## config.mk

```make
export PLATFORM = asap7
export DESIGN_NAME = seg7_mux2_drv
export DESIGN_NICKNAME = d
export VERILOG_FILES = /design/src/rtl/seg7_mux2_drv.sv
export SDC_FILE = /design/constraint.sdc
export NUM_CORES = 1
export LEC_CHECK = 0
export ABC_CLOCK_PERIOD_IN_PS = 450
export BUFFER_PORTS_ARGS = -buffer_cell BUFx4_ASAP7_75t_R
export CORE_UTILIZATION = 25
export CORNER = WC
export CTS_CLUSTER_SIZE = 16
export DETAILED_ROUTE_END_ITERATION = 8
export GPL_ROUTABILITY_DRIVEN = 0
export RECOVER_POWER = 25
export SLEW_MARGIN = 5
export SYNTH_ARGS = -nofsm -noshare
export SYNTH_HDL_FRONTEND = slang
export SYNTH_SLANG_ARGS = --single-unit
```

## constraint.sdc

```tcl
# times in ps, capacitances in fF
create_clock -name clk -period 450 [get_ports clk]
set_input_delay 22.5 -clock clk [delete_from_list [all_inputs] [get_ports clk]]
set_output_delay 22.5 -clock clk [all_outputs]
set_load 10 [all_outputs]
```

## src/rtl/seg7_mux2_drv.sv

```systemverilog
// seg7_mux2_drv: two-digit multiplexed 7-segment scanner (GAP_A/TENS/GAP_B/ONES), valid/ready value latch, polarity-selectable seg_out/com_out, com_oe
module seg7_mux2_drv #(
  parameter int PRESCALE    = 1024,
  parameter int ON_TICKS    = 4,
  parameter int BLANK_TICKS = 1
) (
  input  logic       clk,
  input  logic       rst_n,
  input  logic       ena,
  input  logic [7:0] value_bcd,
  input  logic [1:0] value_dp,
  input  logic       value_valid,
  output logic       value_ready,
  input  logic       lz_blank,
  input  logic       com_pol,
  input  logic       seg_pol,
  output logic [7:0] seg_out,
  output logic [1:0] com_out,
  output logic [1:0] com_oe
);
  localparam int PW = PRESCALE > 1 ? $clog2(PRESCALE) : 1;
  localparam int DW = $clog2((ON_TICKS > BLANK_TICKS ? ON_TICKS : BLANK_TICKS) + 1);
  typedef enum logic [1:0] {GAP_A, TENS, GAP_B, ONES} state_t;
  state_t        state;
  logic [PW-1:0] pre;
  logic [DW-1:0] dwell;
  logic [7:0]    bcd;
  logic [1:0]    dp;
  logic [1:0]    com_act, com_nxt;
  logic [7:0]    seg_act, seg_nxt;
  logic [6:0]    glyph;
  logic [3:0]    digit;
  logic          tick, lit, last;
  assign tick        = ena && pre == PW'(PRESCALE - 1);
  assign lit         = state == TENS || state == ONES;
  assign last        = dwell == DW'((lit ? ON_TICKS : BLANK_TICKS) - 1);
  assign value_ready = ena && state == GAP_A;
  assign digit       = state == TENS ? bcd[7:4] : bcd[3:0];
  always_comb begin
    glyph = 7'h00;
    case (digit)
      4'h0: glyph = 7'h3F;
      4'h1: glyph = 7'h06;
      4'h2: glyph = 7'h5B;
      4'h3: glyph = 7'h4F;
      4'h4: glyph = 7'h66;
      4'h5: glyph = 7'h6D;
      4'h6: glyph = 7'h7D;
      4'h7: glyph = 7'h07;
      4'h8: glyph = 7'h7F;
      4'h9: glyph = 7'h6F;
      4'hA: glyph = 7'h77;
      4'hB: glyph = 7'h7C;
      4'hC: glyph = 7'h39;
      4'hD: glyph = 7'h5E;
      4'hE: glyph = 7'h79;
      default: glyph = 7'h71;
    endcase
  end
  assign com_nxt = state == TENS ? 2'b10 : state == ONES ? 2'b01 : 2'b00;
  assign seg_nxt = state == TENS ? {dp[1], (lz_blank && bcd[7:4] == 4'h0) ? 7'h00 : glyph}
                 : state == ONES ? {dp[0], glyph} : 8'h00;
  assign com_out = com_pol ? com_act : ~com_act;
  assign seg_out = seg_pol ? seg_act : ~seg_act;
  always_ff @(posedge clk or negedge rst_n) begin
    if (!rst_n) begin
      pre     <= '0;
      state   <= GAP_A;
      dwell   <= '0;
      bcd     <= 8'h00;
      dp      <= 2'b00;
      com_act <= 2'b00;
      seg_act <= 8'h00;
      com_oe  <= 2'b00;
    end else begin
      com_oe  <= 2'b11;
      com_act <= ena ? com_nxt : 2'b00;
      seg_act <= ena ? seg_nxt : 8'h00;
      if (value_valid && value_ready) begin
        bcd <= value_bcd;
        dp  <= value_dp;
      end
      if (ena) pre <= tick ? '0 : pre + 1'b1;
      if (tick) begin
        dwell <= last ? '0 : dwell + 1'b1;
        if (last) state <= state_t'(state + 2'd1);
      end
    end
  end
endmodule

```

==> results.json <==
{
  "status": "finished clean",
  "ir_worst_vdd_mv": 4.94,
  "die-area_sq_um": 168,
  "path_cells": "OR4x1 > OR4x1 > BUFx2 > OR3x1 > XOR2x2",
  "post-cts-setup-buffers": 0,
  "syn_area_per_cell_sq_um": 0.149,
  "synth_area_sq_um": 30.0,
  "fp-row-count": 40,
  "grt_max_degree": 37,
  "wl_m2_um": 216,
  "finalWorstSetupSlack_ps": 26.9,
  "cts.sinks": 36,
  "grt_pass1_vias": 1769,
  "max_slew.worst_pin.slew_ps": 241,
  "drc": 0,
  "placed_area_sq_um": 36.1,
  "yosys_warnings": 1,
  "num_io_pins": 30,
  "wl_per_cell_um": 1.47,
  "die_w_um": 12.9,
  "initial_core_util_pct": 25.4,
  "critPathCapture": "pre[9]",
  "power_uw": 379,
  "maxCapViolations": 0,
  "dp_slack_ps": 26.3,
  "synth_flop_cell": "DFFASRHQNx1",
  "cp.depth": 5,
  "viasPerCell": 5.80,
  "criticalPathCategory": "flip-flop to flip-flop",
  "wl_m4_um": 55,
  "num_vias": 2023,
  "place_hpwl_um": 405,
  "p_per_area_mw_per_mm2": 10200,
  "yosysMostFrequentCell": "DFFASRHQNx1",
  "end_kind": "flip-flop",
  "rr_worst_depth": 5,
  "slowest_delay_ps": 109,
  "final.setup.tns_ps": 0,
  "cts.reportedPaths.clkPinSlew_ps": 31,
  "nets": 286,
  "track_usage_pct": 3.93,
  "crit_path_start": "pre[4]",
  "fmax_ghz": 2.36,
  "wl_m3_um": 234,
  "final-max-slew-violation-count": 0,
  "yosys-top-cells-area": "DFFASRHQNx1, XOR2x2, OA21x2, AO21x1, AND3x1",
  "hold_class": "primary input to flip-flop",
  "hold_slack_ps": 1.72,
  "yosysTopAreaCellShare_pct": 45.5,
  "power_leakage_uw": 0.335,
  "area_growth_pct": 24.5,
  "cp_data_arrival_time_ps": 477,
  "synth_top_cell_by_area": "DFFASRHQNx1",
  "numPortBuffers": 29,
  "cp_top_family": "simple AND/OR/NAND/NOR gates",
  "clock_tree.root_cell": "BUFx4",
  "cpMostUsedCell": "OR4x1",
  "cts_tree": "built",
  "drt_iter0_drc": 50,
  "cp-start-kind": "flip-flop",
  "synth_common_cells": "DFFASRHQNx1, AO21x1, XOR2x2, AND3x1",
  "finalCritPeriodShare_pct": 94.0,
  "yosysUniqueCellTypes": 30,
  "rsz0062_at_grt": "no",
  "async_flop_share_pct": 100,
  "reg2reg_to": "pre[9]",
  "setup_viol": 0,
  "fin_crit_ps": 423,
  "drtAntennaViolNets": 0,
  "grt_pass1_wl_um": 852,
  "fin_skew_ps": 4.83,
  "cp_slowest_cell": "DFFASRHQNx1",
  "final_hold_viol_count": 0,
  "core-area_sq_um": 118,
  "crit-reg2reg-launch": "pre[4]",
  "wl_um": 514,
  "die_y_um": 12.9,
  "ctsLongestPathBuffers": 2,
  "crit_path_max_fanout": 6,
  "synth_cells": 201,
  "synth_seq_cells": 36,
  "required_ps": 504,
  "dr.pass1.iters": 3,
  "antenna_cells": 0,
  "slew-limit-headroom_pct": 24.6,
  "cts_buffers": 5,
  "clkLatencyLatePin_ps": 78,
  "top_layer_used": "M5",
  "fin_area_sq_um": 37.3,
  "critPathBufInv": 1,
  "min_from": "value_bcd[4]",
  "seq_area_frac_synth_pct": 45.5,
  "reg2reg_slack_ps": 27,
  "gr-total-overflow": 0,
  "drive_gt1_share_pct": 38.7,
  "htreeDepth": 2
}
[placed cells by master, fill, tap and decap left out, types with 2 or more instances in the layout]
cell | netlist | final
AND3x1 | 15 | 15
TIEHIx1 | 1 | 37
OR2x2 | 5 | 5
NAND2x1 | 5 | 5
OR3x1 | 12 | 12
INVx1 | 14 | 14
AO21x1 | 16 | 16
BUFx2 | 13 | 11
BUFx8 | 0 | 2
OR4x1 | 8 | 8
XNOR2x2 | 2 | 2
BUFx4 | 0 | 34
XOR2x2 | 16 | 16
DFFASRHQNx1 | 36 | 36
OAI21x1 | 7 | 7
AND2x2 | 6 | 6
OR4x2 | 2 | 2
NOR2x1 | 5 | 5
OA21x2 | 14 | 14
OA211x2 | 9 | 9
AOI21x1 | 3 | 3
AND4x1 | 2 | 2
[metal layers]
layer	global-route usage, %	vias to the layer above
M7	0	-
M3	6.99	111
M1	-	789
M6	0	0
M5	0.964	0
M4	1.48	14
M2	9.98	1109
[worst reg2reg max path, delay by kind of cell (launching register included)]
family	cells	stage delay, ps
DFF	1	109
xor gates and xnor gates	1	53
and+or+nand+nor	3	189
buffers and inverters	1	48
[worst min-delay path by stage]
| stage | endpoint | slack (ps) | depth (start not counted) |
|---|---|---|---|
| after floorplan | bcd[0] | -6 | 0 |
| after global placement | bcd[3] | 57 | 1 |
| after CTS | bcd[4] | 2 | 3 |
| final | bcd[4] | 2 | 3 |
| after detailed placement | bcd[3] | 58 | 1 |
| after global routing | bcd[4] | 0.005 | 3 |
[metrics by stage]
stage | std cells | utilization, %
after floorplan | 237 | -
after global placement | 337 | 30.6
after detailed placement | 337 | 30.6
after CTS | 349 | 31.7
after global routing | 349 | 31.7
final | 349 | 31.7
[power breakdown]
| group | leakage (uW) | switching [uW] | internal (uW) |
|---|---|---|---|
| Sequential | 0.0866 | 25.7 | 115 |
| Combinational | 0.233 | 94.7 | 94.2 |
| Clock | 0.0149 | 21.7 | 27.3 |
[sequential cells by signal (all words and copies together) (netlist names)]
signal and count:
state 2, bcd 8, dp 2, com_act 2, pre 10, com_oe 1, seg_act 8, dwell 3
[timing repair]
item | 4_1_cts | 5_1_grt
gates resized for setup | 0 | 0
endpoints found under the hold margin | 41 | 0
hold buffers | 5 | 0
[area by class of cell]
cell class / instances / area [sq um]
Tie cell: 37 / 1.62
Inverter: 15 / 0.671
Timing Repair Buffer: 40 / 3.76
Multi-Input combinational cell: 134 / 14.4
Fill cell: 548 / 80.5
Tap cell: 80 / 2.33
Clock buffer: 7 / 0.860
Sequential cell: 36 / 13.6
[logic make-up after synthesis]
group                  synth area share, %
buffers and inverters                 6.18
XOR/XNOR                              10.2
flip-flops                            45.5
other                                0.146
AND/OR/NAND/NOR                       19.9
AO/OA/AOI/OAI                         18.0
Power figures use the tool's default switching activity.
